[config.mk]
export PLATFORM = asap7
export DESIGN_NAME = cache_switch_ctrl_flat
export DESIGN_NICKNAME = d
export VERILOG_FILES = /design/src/rtl/cache_switch_ctrl_pkg.sv /design/src/rtl/cache_switch_ctrl_if.sv /design/src/rtl/cache_switch_ctrl_line_scan_counter.sv /design/src/rtl/cache_switch_ctrl.sv /design/src/flat_wrapper.sv
export SDC_FILE = /design/constraint.sdc
export NUM_CORES = 1
export LEC_CHECK = 0
export ABC_CLOCK_PERIOD_IN_PS = 170
export BUFFER_PORTS_ARGS = -buffer_cell BUFx2_ASAP7_75t_R
export CAP_MARGIN = 20
export CORE_MARGIN = 0.75
export CORE_UTILIZATION = 35
export CORNER = BC
export DETAILED_ROUTE_END_ITERATION = 8
export PLACE_DENSITY = 0.68
export SYNTH_ARGS = -nofsm -noshare
export SYNTH_HDL_FRONTEND = slang
export SYNTH_SLANG_ARGS = --single-unit
[constraint.sdc]
# times in ps, capacitances in fF
create_clock -name clk -period 170 [get_ports clk]
set_clock_uncertainty 20 [all_clocks]
set_input_delay 34 -clock clk [delete_from_list [all_inputs] [get_ports clk]]
set_output_delay 34 -clock clk [all_outputs]
set_load 2 [all_outputs]
[src/rtl/cache_switch_ctrl_pkg.sv]
// Shared definitions for the cache-switch instruction: FSM encodings and decode constants.
// The decoder imports this too, so opcode and flush-bit position live here.
package cache_switch_ctrl_pkg;

  typedef logic [2:0] state_t;

  localparam state_t IDLE   = 3'd0;
  localparam state_t DRAIN  = 3'd1;
  localparam state_t SCAN   = 3'd2;
  localparam state_t WB     = 3'd3;
  localparam state_t INVAL  = 3'd4;
  localparam state_t SWITCH = 3'd5;

  localparam logic [6:0] SWITCH_OPCODE    = 7'b1111111;
  localparam int         SWITCH_FLUSH_BIT = 2;

endpackage

[src/rtl/cache_switch_ctrl_if.sv]
// Bundle between decoder/data cache and the cache-switch controller.
// The slave modport is the controller's view; master is the surrounding pipeline/cache.
interface cache_switch_ctrl_if #(
  parameter int BANK_W = 1,
  parameter int IDX_W  = 3
);
  logic              switch_cache_w;
  logic [BANK_W-1:0] switch_bank;
  logic              switch_flush;
  logic              cache_busy;
  logic              line_dirty;
  logic              wb_ack;
  logic              stall;
  logic [BANK_W-1:0] active_bank;
  logic [BANK_W-1:0] scan_bank;
  logic [IDX_W-1:0]  scan_idx;
  logic              wb_req;
  logic              inval_bank;
  logic              switch_done;
  logic              bad_target;

  modport slave (
    input  switch_cache_w, switch_bank, switch_flush, cache_busy, line_dirty, wb_ack,
    output stall, active_bank, scan_bank, scan_idx, wb_req, inval_bank, switch_done, bad_target
  );

  modport master (
    output switch_cache_w, switch_bank, switch_flush, cache_busy, line_dirty, wb_ack,
    input  stall, active_bank, scan_bank, scan_idx, wb_req, inval_bank, switch_done, bad_target
  );
endinterface

[src/rtl/cache_switch_ctrl_line_scan_counter.sv]
// Line index walked during a flushing switch; saturates at the last line so it never wraps.
module line_scan_counter #(
  parameter int NUM_LINES = 8,
  parameter int IDX_W     = 3
) (
  input  logic             clk,
  input  logic             reset,
  input  logic             clear,
  input  logic             enable,
  output logic [IDX_W-1:0] idx,
  output logic             terminal
);
  localparam logic [IDX_W-1:0] LAST = IDX_W'(NUM_LINES - 1);

  logic [IDX_W-1:0] idx_q, idx_d;

  always_comb begin
    idx_d = idx_q;
    if (clear)
      idx_d = '0;
    else if (enable && (idx_q != LAST))
      idx_d = idx_q + IDX_W'(1);
  end

  always_ff @(posedge clk) begin
    if (reset) idx_q <= '0;
    else       idx_q <= idx_d;
  end

  assign idx      = idx_q;
  assign terminal = (idx_q == LAST);
endmodule

[src/rtl/cache_switch_ctrl.sv]
// Cache-switch instruction sequencer: freeze, drain, optional write-back/invalidate of the
// target bank, then retarget the data cache bank select.
module cache_switch_ctrl
  import cache_switch_ctrl_pkg::*;
#(
  parameter int NUM_BANKS = 2,
  parameter int BANK_W    = 1,
  parameter int NUM_LINES = 8,
  parameter int IDX_W     = 3
) (
  input logic               clk,
  input logic               reset,
  cache_switch_ctrl_if.slave bus
);
  state_t            state_q, state_d;
  logic [BANK_W-1:0] active_bank_q, active_bank_d;
  logic [BANK_W-1:0] scan_bank_q, scan_bank_d;
  logic              flush_q, flush_d;
  logic              bad_target_q, bad_target_d;
  logic              cnt_clear, cnt_en, cnt_term;
  logic [IDX_W-1:0]  cnt_idx;
  logic              legal;

  // Extra MSB keeps the compare meaningful when NUM_BANKS is a power of two.
  assign legal = ({1'b0, bus.switch_bank} < (BANK_W + 1)'(NUM_BANKS));

  line_scan_counter #(
    .NUM_LINES (NUM_LINES),
    .IDX_W     (IDX_W)
  ) u_scan_cnt (
    .clk      (clk),
    .reset    (reset),
    .clear    (cnt_clear),
    .enable   (cnt_en),
    .idx      (cnt_idx),
    .terminal (cnt_term)
  );

  always_comb begin
    state_d       = state_q;
    active_bank_d = active_bank_q;
    scan_bank_d   = scan_bank_q;
    flush_d       = flush_q;
    bad_target_d  = 1'b0;
    cnt_clear     = 1'b1;
    cnt_en        = 1'b0;
    case (state_q)
      IDLE: begin
        if (bus.switch_cache_w) begin
          if (legal) begin
            scan_bank_d = bus.switch_bank;
            flush_d     = bus.switch_flush;
            state_d     = DRAIN;
          end else begin
            bad_target_d = 1'b1;
          end
        end
      end
      DRAIN: begin
        if (!bus.cache_busy) state_d = flush_q ? SCAN : SWITCH;
      end
      SCAN: begin
        cnt_clear = 1'b0;
        if (bus.line_dirty)  state_d = WB;
        else if (cnt_term)   state_d = INVAL;
        else                 cnt_en  = 1'b1;
      end
      WB: begin
        // Index is held until the cache acknowledges the write-back of this line.
        cnt_clear = 1'b0;
        if (bus.wb_ack) begin
          if (cnt_term) begin
            state_d = INVAL;
          end else begin
            cnt_en  = 1'b1;
            state_d = SCAN;
          end
        end
      end
      INVAL:  state_d = SWITCH;
      SWITCH: begin
        active_bank_d = scan_bank_q;
        state_d       = IDLE;
      end
      default: state_d = IDLE;
    endcase
  end

  always_ff @(posedge clk) begin
    if (reset) begin
      state_q       <= IDLE;
      active_bank_q <= '0;
      scan_bank_q   <= '0;
      flush_q       <= 1'b0;
      bad_target_q  <= 1'b0;
    end else begin
      state_q       <= state_d;
      active_bank_q <= active_bank_d;
      scan_bank_q   <= scan_bank_d;
      flush_q       <= flush_d;
      bad_target_q  <= bad_target_d;
    end
  end

  // The request cycle itself must already freeze the pipeline, hence the combinational term.
  assign bus.stall       = (state_q != IDLE) | (bus.switch_cache_w & legal);
  assign bus.active_bank = active_bank_q;
  assign bus.scan_bank   = scan_bank_q;
  assign bus.scan_idx    = cnt_idx;
  assign bus.wb_req      = (state_q == WB);
  assign bus.inval_bank  = (state_q == INVAL);
  assign bus.switch_done = (state_q == SWITCH);
  assign bus.bad_target  = bad_target_q;
endmodule

[src/flat_wrapper.sv]
// flat-port wrapper written by rule: the top's interface ports become plain ports
module cache_switch_ctrl_flat import cache_switch_ctrl_pkg::*;
#(
  parameter int NUM_BANKS = 2,
  parameter int BANK_W    = 1,
  parameter int NUM_LINES = 8,
  parameter int IDX_W     = 3
)
  (clk, reset, bus_switch_cache_w, bus_switch_bank, bus_switch_flush, bus_cache_busy, bus_line_dirty, bus_wb_ack, bus_stall, bus_active_bank, bus_scan_bank, bus_scan_idx, bus_wb_req, bus_inval_bank, bus_switch_done, bus_bad_target);
  cache_switch_ctrl_if #(.BANK_W(BANK_W), .IDX_W(IDX_W)) bus_i ();
  input logic clk;
  input logic reset;
  input wire logic [$bits(bus_i.switch_cache_w)-1:0] bus_switch_cache_w;
  input wire logic [$bits(bus_i.switch_bank)-1:0] bus_switch_bank;
  input wire logic [$bits(bus_i.switch_flush)-1:0] bus_switch_flush;
  input wire logic [$bits(bus_i.cache_busy)-1:0] bus_cache_busy;
  input wire logic [$bits(bus_i.line_dirty)-1:0] bus_line_dirty;
  input wire logic [$bits(bus_i.wb_ack)-1:0] bus_wb_ack;
  output wire logic [$bits(bus_i.stall)-1:0] bus_stall;
  output wire logic [$bits(bus_i.active_bank)-1:0] bus_active_bank;
  output wire logic [$bits(bus_i.scan_bank)-1:0] bus_scan_bank;
  output wire logic [$bits(bus_i.scan_idx)-1:0] bus_scan_idx;
  output wire logic [$bits(bus_i.wb_req)-1:0] bus_wb_req;
  output wire logic [$bits(bus_i.inval_bank)-1:0] bus_inval_bank;
  output wire logic [$bits(bus_i.switch_done)-1:0] bus_switch_done;
  output wire logic [$bits(bus_i.bad_target)-1:0] bus_bad_target;
  assign bus_i.switch_cache_w = bus_switch_cache_w;
  assign bus_i.switch_bank = bus_switch_bank;
  assign bus_i.switch_flush = bus_switch_flush;
  assign bus_i.cache_busy = bus_cache_busy;
  assign bus_i.line_dirty = bus_line_dirty;
  assign bus_i.wb_ack = bus_wb_ack;
  assign bus_stall = bus_i.stall;
  assign bus_active_bank = bus_i.active_bank;
  assign bus_scan_bank = bus_i.scan_bank;
  assign bus_scan_idx = bus_i.scan_idx;
  assign bus_wb_req = bus_i.wb_req;
  assign bus_inval_bank = bus_i.inval_bank;
  assign bus_switch_done = bus_i.switch_done;
  assign bus_bad_target = bus_i.bad_target;
  cache_switch_ctrl #(.NUM_BANKS(NUM_BANKS), .BANK_W(BANK_W), .NUM_LINES(NUM_LINES), .IDX_W(IDX_W)) u_core (.clk(clk), .reset(reset), .bus(bus_i));
endmodule
==> flow_summary.ini, run 1 <==
[floorplan]
die_h_um = 6.52
core.rowCount = 18
ioPinCount = 18
die_x_um = 6.52
initial_core_util_pct = 36.5
dieArea_um2 = 42.5
design.core.area_um2 = 24.1

[power]
pwr-share-clk_pct = 11.3
comb_power_share_pct = 63.4
power_density_nw_per_um2 = 42800
intPower_mw = 0.344
power_frac_seq_pct = 25.3
swShare_pct = 37.8
power_mw = 0.554
switchingPower_mw = 0.209
vdd_drop_max_uv = 12500
p_leak_nw = 9.07

[route]
drt_first_pass_iters = 3
vias = 812
wl_per_cell_um = 1.42
routed_wirelength_um = 205
post_drt_via_cell_ratio = 5.64
antenna_left = 0
drc_errors = 0
dr_wl_m4_um = 19
drt-m2-wl_um = 68
dr_wl_m3_um = 108
initialDrtViolationCount = 13

[clock_network]
h-tree-depth = 1
clockRootBuffer = BUFx2
clk_latency_ps = 30
cts_max_path_buffers = 2
cts.sinks = 9
cts_tree = built
path_clk_slew_ps = 15
numCtsBuffers = 3

[sta]
worst_pin_slew_ps = 36.4
rsz0062_at_grt = true
setup_ws_ps = -21.8
hold_viol_final = 0
fmax_ghz = 5.22
drv_slew = 0
slew_headroom_pct = 88.6
setup_viol = 10
fin_crit_ps = 192
min_period_over_period_pct = 113

[worst_setup_path]
critPathBufInv = 2
reg2reg_depth = 6
start_kind = register
crit_start = u_core.state_q[0]$_SDFFE_PP0P_
critPathMaxStageDelay_ps = 49
critPathCaptureType = output port
crit_fanout = 4
r2r_start = u_core.state_q[1]$_SDFFE_PP0P_
endpoint = bus_stall
regToRegSetupSlack_ps = -12
worstSetupPathDepth = 4
cp_cell_sequence = AND3x4 -> AND2x4 -> INVx3 -> BUFx6f
path_delay_family = flip-flops
timing.rr.end = u_core.state_q[0]$_SDFFE_PP0P_
critPathRequiredTime_ps = 116
crit_type = register to output port
cp_slowest_cell = DFFHQNx2
cp_data_arrival_time_ps = 138

[min_path]
min_path_type = primary input to register
hp-start = bus_switch_bank

[global_route]
grt_pass1_vias = 792
grt_pass1_wl_um = 327
grt-ovfl-total = 0
grt_usage_pct = 6.38
grt_max_degree = 6

[place]
io_buffers = 16
gp_congestion = 0.515
hpwl_um = 142
placed_area_um2 = 11.2

[yosys]
yosys_warnings = 1
postSynthAreaPerCell_um2 = 0.119
ys_types = 28
netlist_area_um2 = 8.82
syn_inst = 74
yosysTopAreaCell = DFFHQNx1
ys_ff_latch = 9
synth_top_cell_area_share_pct = 29.8
synth_nets = 82
synthTopCellsByArea = DFFHQNx1 (30%), OA211x2 (6.6%), AO21x1 (5.0%), INVx1 (4.5%), AND3x1 (4.0%)
ys_seq_area_share_pct = 29.8

[outcome]
violations = setup timing
outcome = finished, violations left

[final_layout]
drive_gt1_share_pct = 58.3
syn2layout_area_growth_pct = 46.6
final_area_um2 = 12.9
fin_nets = 117
diodes = 0

[job]
drv_cap = 0
-- power by group through the flow --
stage	Sequential [mW]	Clock (mW)	Combinational, mW
after global routing	0.141	0.0678	0.364
final	0.140	0.0627	0.351
after global placement	0.141	0	0.263
after detailed placement	0.142	0	0.264
after floorplan	0.134	0	0.228
after CTS	0.137	0.0622	0.312
-- sequential cells by signal (all words and copies together), names as in the netlist --
| name | count |
|---|---|
| u_core.flush_q | 1 |
| u_core.bus.active_bank | 1 |
| u_core.state_q | 3 |
| u_core.bus.scan_bank | 1 |
| u_core.u_scan_cnt.idx | 3 |
-- worst min path at each step --
| stage | slack, ps | cells after the start | to |
|---|---|---|---|
| after floorplan | 11 | 1 | u_core.state_q[1]$_SDFFE_PP0P_ |
| after global placement | 29 | 2 | u_core.u_scan_cnt.idx[2]$_SDFFE_PP0P_ |
| after detailed placement | 29 | 2 | u_core.u_scan_cnt.idx[2]$_SDFFE_PP0P_ |
| after CTS | 3 | 2 | u_core.bus.scan_bank$_SDFFE_PP0P_ |
| after global routing | 1 | 2 | u_core.bus.scan_bank$_SDFFE_PP0P_ |
| final | 3 | 2 | u_core.bus.scan_bank$_SDFFE_PP0P_ |
-- synth_stat cells --
library cell and number:
AO21x1 5, INVx2 4, NOR2x1 2, DFFHQNx1 9
BUFx4f 1, OR3x2 1, AND2x4 2, OR4x2 1
AO32x1 1, AOI211x1 1, BUFx2 1, AND3x1 4
AO21x2 2, INVx1 9, AND3x4 1, OAI21x1 2
TIELOx1 1, NAND2x1 4, OR3x1 4, AOI221x1 1
AND4x1 3, BUFx6f 2, AND2x2 2, OA211x2 5
AND4x2 2, AND3x2 1, OA21x2 1, AOI21x1 2
-- final cells by class --
type / count / area [um^2]
Clock buffer: 4 / 0.292
Fill cell: 138 / 11.2
Inverter: 13 / 0.671
Multi-Input combinational cell: 47 / 5.22
Sequential cell: 9 / 2.64
Tap cell: 36 / 1.05
Tie cell: 1 / 0.0437
Timing Repair Buffer: 34 / 3.02
-- kinds of logic (layout without fill, tap and decap cells) --
kind of cell | Yosys count | in the layout | synth area share, %
compound gates | 20 | 20 | 26.0
buf+inv | 17 | 51 | 12.6
flops | 9 | 9 | 29.8
other cells | 1 | 1 | 0.496
simple gates | 27 | 27 | 31.2
-- per-stage QoR --
step	hold WS, ps	setup slack [ps]	utilization (%)	instances	setup TNS [ps]
after floorplan	10.7	6.94	-	74	0
after global placement	29.4	3.91	46.3	129	0
after detailed placement	29.4	2.40	46.3	129	0
after CTS	3.29	-27.2	51.2	140	-107
after global routing	1.48	-26.7	53.6	144	-167
final	3.32	-21.8	53.6	144	-122
-- metal layers --
metal | vias up | share of wire [%] | GRT usage, %
M7 | - | 0 | 0
M6 | 0 | 0 | 0
M5 | 0 | 3.9 | 2.51
M3 | 46 | 53 | 13.1
M4 | 18 | 9.3 | 3.73
M2 | 425 | 33 | 11.8
M1 | 323 | - | -
-- worst reg2reg max path: cells and delay by family (launching register included) --
kind / cells / stage delay (ps)
and+or+nand+nor: 1 / 32
AOI/OAI and AO/OA: 2 / 42
buffers and inverters: 3 / 38
DFF: 1 / 47
-- placed cells by master, fill, tap and decap left out, types with 3 or more instances in the layout --
cell,synthesis,routed
INVx1,9,9
AND3x1,4,4
BUFx6f,2,4
OA211x2,5,5
AO21x1,5,5
OR3x1,4,4
BUFx3,0,17
DFFHQNx1,9,8
INVx3,0,3
AND4x2,2,3
BUFx2,1,17
NAND2x1,4,3
-- what timing repair did --
action	in CTS	in global routing
setup buffers	7	5
gates resized for setup	11	7
pin swaps	8	7
hold buffers	1	0
endpoints found under the setup margin	4	11
endpoints found under the hold margin	1	0
(Power assumes the default switching activity.)
==> run 2: changes to the inputs <==
--- a/config.mk
+++ b/config.mk
@@ -8,11 +8,13 @@
 export ABC_CLOCK_PERIOD_IN_PS = 170
 export BUFFER_PORTS_ARGS = -buffer_cell BUFx2_ASAP7_75t_R
 export CAP_MARGIN = 20
+export CELL_PAD_IN_SITES_DETAIL_PLACEMENT = 1
+export CELL_PAD_IN_SITES_GLOBAL_PLACEMENT = 1
 export CORE_MARGIN = 0.75
 export CORE_UTILIZATION = 35
 export CORNER = BC
 export DETAILED_ROUTE_END_ITERATION = 8
-export PLACE_DENSITY = 0.68
+export PLACE_DENSITY = 0.82
 export SYNTH_ARGS = -nofsm -noshare
 export SYNTH_HDL_FRONTEND = slang
 export SYNTH_SLANG_ARGS = --single-unit
==> flow_summary.ini, run 2 (same netlist as run 1, synthesis figures left out) <==
[sta]
fmax_ghz = 5.13
min_period_over_period_pct = 115
tns_ps = -120
drv_slew = 0
hold_viol_final = 0
worst_pin_slew_ps = 30.5
rsz0062_at_grt = true
slew_headroom_pct = 90.5
fin_crit_ps = 195
setup_viol = 11
setup_ws_ps = -25.1

[final_layout]
drive_gt1_share_pct = 57.4
final_cell_mix = BUFx2 (17), BUFx3 (17), INVx1 (9)
final.fill_count = 191
seq_area_um2 = 2.65
fin_nets = 117
diodes = 0
instances_no_fill = 144
syn2layout_area_growth_pct = 45.5
multi_input_area_um2 = 5.15

[clock_network]
ctsHoldBuffers = 0
clk_latency_ps = 29
cts_max_path_buffers = 2
path_clk_slew_ps = 13
numCtsBuffers = 3
h-tree-depth = 1
cts_tree = built
clockRootBuffer = BUFx2
cts.sinks = 9

[power]
vdd_drop_max_uv = 14300
p_leak_nw = 8.99
power_density_nw_per_um2 = 42500
power_mw = 0.545

[place]
dp_worst_setup_slack_ps = -6.78
hpwl_um = 159
io_buffers = 16
place_inst = 128
gp_congestion = 0.481

[outcome]
violations = setup timing
outcome = finished, violations left

[worst_setup_path]
critPathBufInv = 2
timing.rr.end = u_core.state_q[0]$_SDFFE_PP0P_
crit_fanout = 6
cp_slowest_cell = DFFHQNx2
path_delay_family = flip-flops
critPathMaxStageDelay_ps = 53
r2r_start = u_core.state_q[1]$_SDFFE_PP0P_
crit_type = register to output port
start_kind = register
cp_data_arrival_time_ps = 141
cp_cell_sequence = AND3x4 -> AND2x4 -> INVx2 -> BUFx3
critPathCaptureType = output port
reg2reg_depth = 6
regToRegSetupSlack_ps = -13
crit_start = u_core.state_q[1]$_SDFFE_PP0P_
critPathRequiredTime_ps = 116

[global_route]
grt_pass1_vias = 830
grt_pass1_wl_um = 363
grt_usage_pct = 6.91
grt_max_degree = 7
grt-ovfl-total = 0

[floorplan]
core.rowCount = 18
design.core.area_um2 = 24.1
die_x_um = 6.52
initial_core_util_pct = 36.5
dieArea_um2 = 42.5
die_h_um = 6.52
ioPinCount = 18

[job]
drv_cap = 0

[route]
antenna_left = 0
initialDrtViolationCount = 13
drt_first_pass_iters = 2
post_drt_via_cell_ratio = 5.33
drc_errors = 0
routed_wirelength_um = 212
wl_per_cell_um = 1.47
vias = 768

[min_path]
hp-start = reset
min_path_type = primary input to register
min_to = u_core.state_q[1]$_SDFFE_PP0P_
whs_path_depth = 2
[run 2: through the flow]
step / instance area, um^2 / utilization [%] / hold WS [ps]
detailed placement: 11.1 / 46.1 / 29.8
CTS: 12.7 / 52.4 / 0.567
global placement: 11.1 / 46.1 / 28.8
global route: 12.8 / 53.1 / 2.03
floorplan: 8.82 / - / 10.7
finish: 12.8 / 53.1 / 0.989
[run 2: report_power, final]
group          total (mW)  switching, mW  leakage, nW  internal [mW]
Combinational       0.343          0.148         7.27          0.195
Clock              0.0608         0.0296        0.174         0.0311
Sequential          0.141         0.0227         1.54          0.118
[run 2: repair_timing]
| item | 4_1_cts | 5_1_grt |
|---|---|---|
| pin swaps | 7 | 4 |
| resized for setup | 11 | 1 |
| setup buffers | 10 | 3 |
| setup endpoints to repair | 7 | 10 |
[run 2: final cells by class]
cell class / instances / share of cell area, %
clock buffers: 4 / 2.27
inverters: 13 / 4.89
multi-input cells: 47 / 40.1
flip-flops and latches: 9 / 20.7
well taps: 36 / 8.18
tie cells: 1 / 0.341
repair buffers: 34 / 23.5
[run 2: per-layer routing]
| metal | global-route usage, % | part of all wire (%) | routed length, um |
|---|---|---|---|
| M2 | 13.7 | 40 | 85 |
| M3 | 14.7 | 51 | 108 |
| M4 | 2.92 | 6.1 | 13 |
| M5 | 2.20 | 2.4 | 5 |
| M6 | 0 | 0 | 0 |
| M7 | 0 | 0 | 0 |
[run 2: worst max path at each step]
stage / slack, ps / cells after the start / endpoint
3_5_place_dp: -7 / 4 / u_core.u_scan_cnt.idx[2]$_SDFFE_PP0P_
4_1_cts: -26 / 4 / bus_stall
5_1_grt: -30 / 4 / bus_wb_req
2_1_floorplan: 7 / 5 / u_core.state_q[0]$_SDFFE_PP0P_
6_report: -25 / 4 / bus_stall
3_3_place_gp: -6 / 4 / u_core.u_scan_cnt.idx[2]$_SDFFE_PP0P_
==> run 3: changes to the inputs <==
--- a/config.mk
+++ b/config.mk
@@ -5,7 +5,7 @@
 export SDC_FILE = /design/constraint.sdc
 export NUM_CORES = 1
 export LEC_CHECK = 0
-export ABC_CLOCK_PERIOD_IN_PS = 170
+export ABC_CLOCK_PERIOD_IN_PS = 200
 export BUFFER_PORTS_ARGS = -buffer_cell BUFx2_ASAP7_75t_R
 export CAP_MARGIN = 20
 export CELL_PAD_IN_SITES_DETAIL_PLACEMENT = 1
==> constraint.sdc (replaced) <==
# times in ps, capacitances in fF
create_clock -name clk -period 200 [get_ports clk]
set_clock_uncertainty 20 [all_clocks]
set_input_delay 40 -clock clk [delete_from_list [all_inputs] [get_ports clk]]
set_output_delay 40 -clock clk [all_outputs]
set_load 2 [all_outputs]
==> flow_summary.ini, run 3 (same netlist as run 1, synthesis figures left out) <==
[worst_setup_path]
critPathBufInv = 2
critPathMaxStageDelay_ps = 51
critPathCaptureType = output port
path_delay_family = flip-flops
cp_slowest_cell = DFFHQNx2
start_kind = register
cp_cell_sequence = AND3x4 -> AND2x4 -> INVx2 -> BUFx3
crit_fanout = 5
crit_type = register to output port
critPathRequiredTime_ps = 140
cp_data_arrival_time_ps = 141

[power]
vdd_drop_max_uv = 12600
intPower_mw = 0.264
switchingPower_mw = 0.161
pwr-share-clk_pct = 12.1
comb_power_share_pct = 58.9
p_leak_nw = 7.94
power_density_nw_per_um2 = 35900
power_frac_seq_pct = 29.0
swShare_pct = 37.9

[sta]
min_period_over_period_pct = 101
fin_crit_ps = 201
drv_slew = 0
setup_ws_ps = -1.44
setup_viol = 1
fmax_ghz = 4.96
rsz0062_at_grt = true
worst_pin_slew_ps = 35.0
tns_ps = -1.44
hold_viol_final = 0
slew_headroom_pct = 89.1

[floorplan]
initial_core_util_pct = 36.5
die_h_um = 6.52
die_x_um = 6.52
core.rowCount = 18
dieArea_um2 = 42.5
ioPinCount = 18
design.core.area_um2 = 24.1

[place]
io_buffers = 16
gp_congestion = 0.470
hpwl_um = 143
placed_area_um2 = 10.8

[route]
drt-m2-wl_um = 78
drc_errors = 0
dr_wl_m4_um = 10
initialDrtViolationCount = 5
antenna_left = 0
drt_first_pass_iters = 2
vias = 738
wl_per_cell_um = 1.33
post_drt_via_cell_ratio = 5.47
dr_wl_m3_um = 86
routed_wirelength_um = 180

[global_route]
grt_pass1_vias = 719
grt-ovfl-total = 0
grt_pass1_wl_um = 302
grt_usage_pct = 5.58
grt_max_degree = 9

[final_layout]
diodes = 0
fin_util_pct = 49.2
final_area_um2 = 11.9
final_common_cell = BUFx2
drive_gt1_share_pct = 54.5
final.fill_count = 192
syn2layout_area_growth_pct = 34.5
final_cell_mix = BUFx2 (18), INVx1 (9), BUFx3 (9)
fin_nets = 108

[clock_network]
h-tree-depth = 1
path_clk_slew_ps = 14
cts_tree = built
cts_max_path_buffers = 2
cts.sinks = 9
clockRootBuffer = BUFx2
clk_latency_ps = 29
numCtsBuffers = 3

[outcome]
outcome = finished, violations left
violations = setup timing

[min_path]
min_path_type = primary input to register

[job]
drv_cap = 0
run 3: cell types whose count changed in the layout (fill, tap and decap cells not counted), sizes merged:
| cell | delta |
|---|---|
| BUF | -9 |
run 3: through the flow:
step           hold slack [ps]  power (mW)  instances  worst slack (ps)
5_1_grt                   3.46       0.443        135             -5.77
4_1_cts                   4.77       0.399        132             -1.94
2_1_floorplan             16.7       0.307         74              36.9
3_5_place_dp              29.5       0.332        125              19.1
6_report                  4.77       0.426        135             -1.44
3_3_place_gp              28.7       0.331        125              21.2
run 3: layer usage:
layer | GRT usage [%] | up-vias | part of all wire, %
M7 | 0 | - | 0
M6 | 0 | 0 | 0
M5 | 2.09 | 0 | 2.2
M4 | 2.32 | 10 | 5.6
M3 | 10.6 | 34 | 48
M2 | 12.2 | 389 | 43
M1 | - | 305 | -
run 3: worst paths after layout:
path                                                       startpoint                                     to  slack (ps)  cells after the start
worst max register to register         u_core.state_q[1]$_SDFFE_PP0P_  u_core.u_scan_cnt.idx[2]$_SDFFE_PP0P_          20                      6
worst min register to register  u_core.u_scan_cnt.idx[2]$_SDFFE_PP0P_  u_core.u_scan_cnt.idx[2]$_SDFFE_PP0P_          30                      2
worst min-delay path                                            reset         u_core.state_q[1]$_SDFFE_PP0P_           5                      2
worst max-delay path                   u_core.state_q[0]$_SDFFE_PP0P_                              bus_stall          -1                      4
run 3: layout make-up:
cell class,count,area (um^2),share of cell area [%]
clock buffers,4,0.292,2.46
multi-input cells,47,5.04,42.5
well taps,36,1.05,8.85
repair buffers,25,2.10,17.7
tie cells,1,0.0437,0.369
inverters,13,0.671,5.65
flip-flops and latches,9,2.67,22.5
run 3: repair_timing:
action                                  CTS  global route
endpoints found under the hold margin     0             0
setup buffers                             3             3
hold buffers                              0             0
resized for setup                         3             8
cloned                                    0             0
pin swaps                                 1             2
endpoints found under the setup margin    3             3
run 3: power by group through the flow:
stage	registers (mW)	clock network, mW	logic [mW]
2_1_floorplan	0.114	0	0.194
3_3_place_gp	0.126	0	0.205
3_5_place_dp	0.126	0	0.206
4_1_cts	0.122	0.0522	0.224
5_1_grt	0.125	0.0546	0.264
6_report	0.123	0.0515	0.251
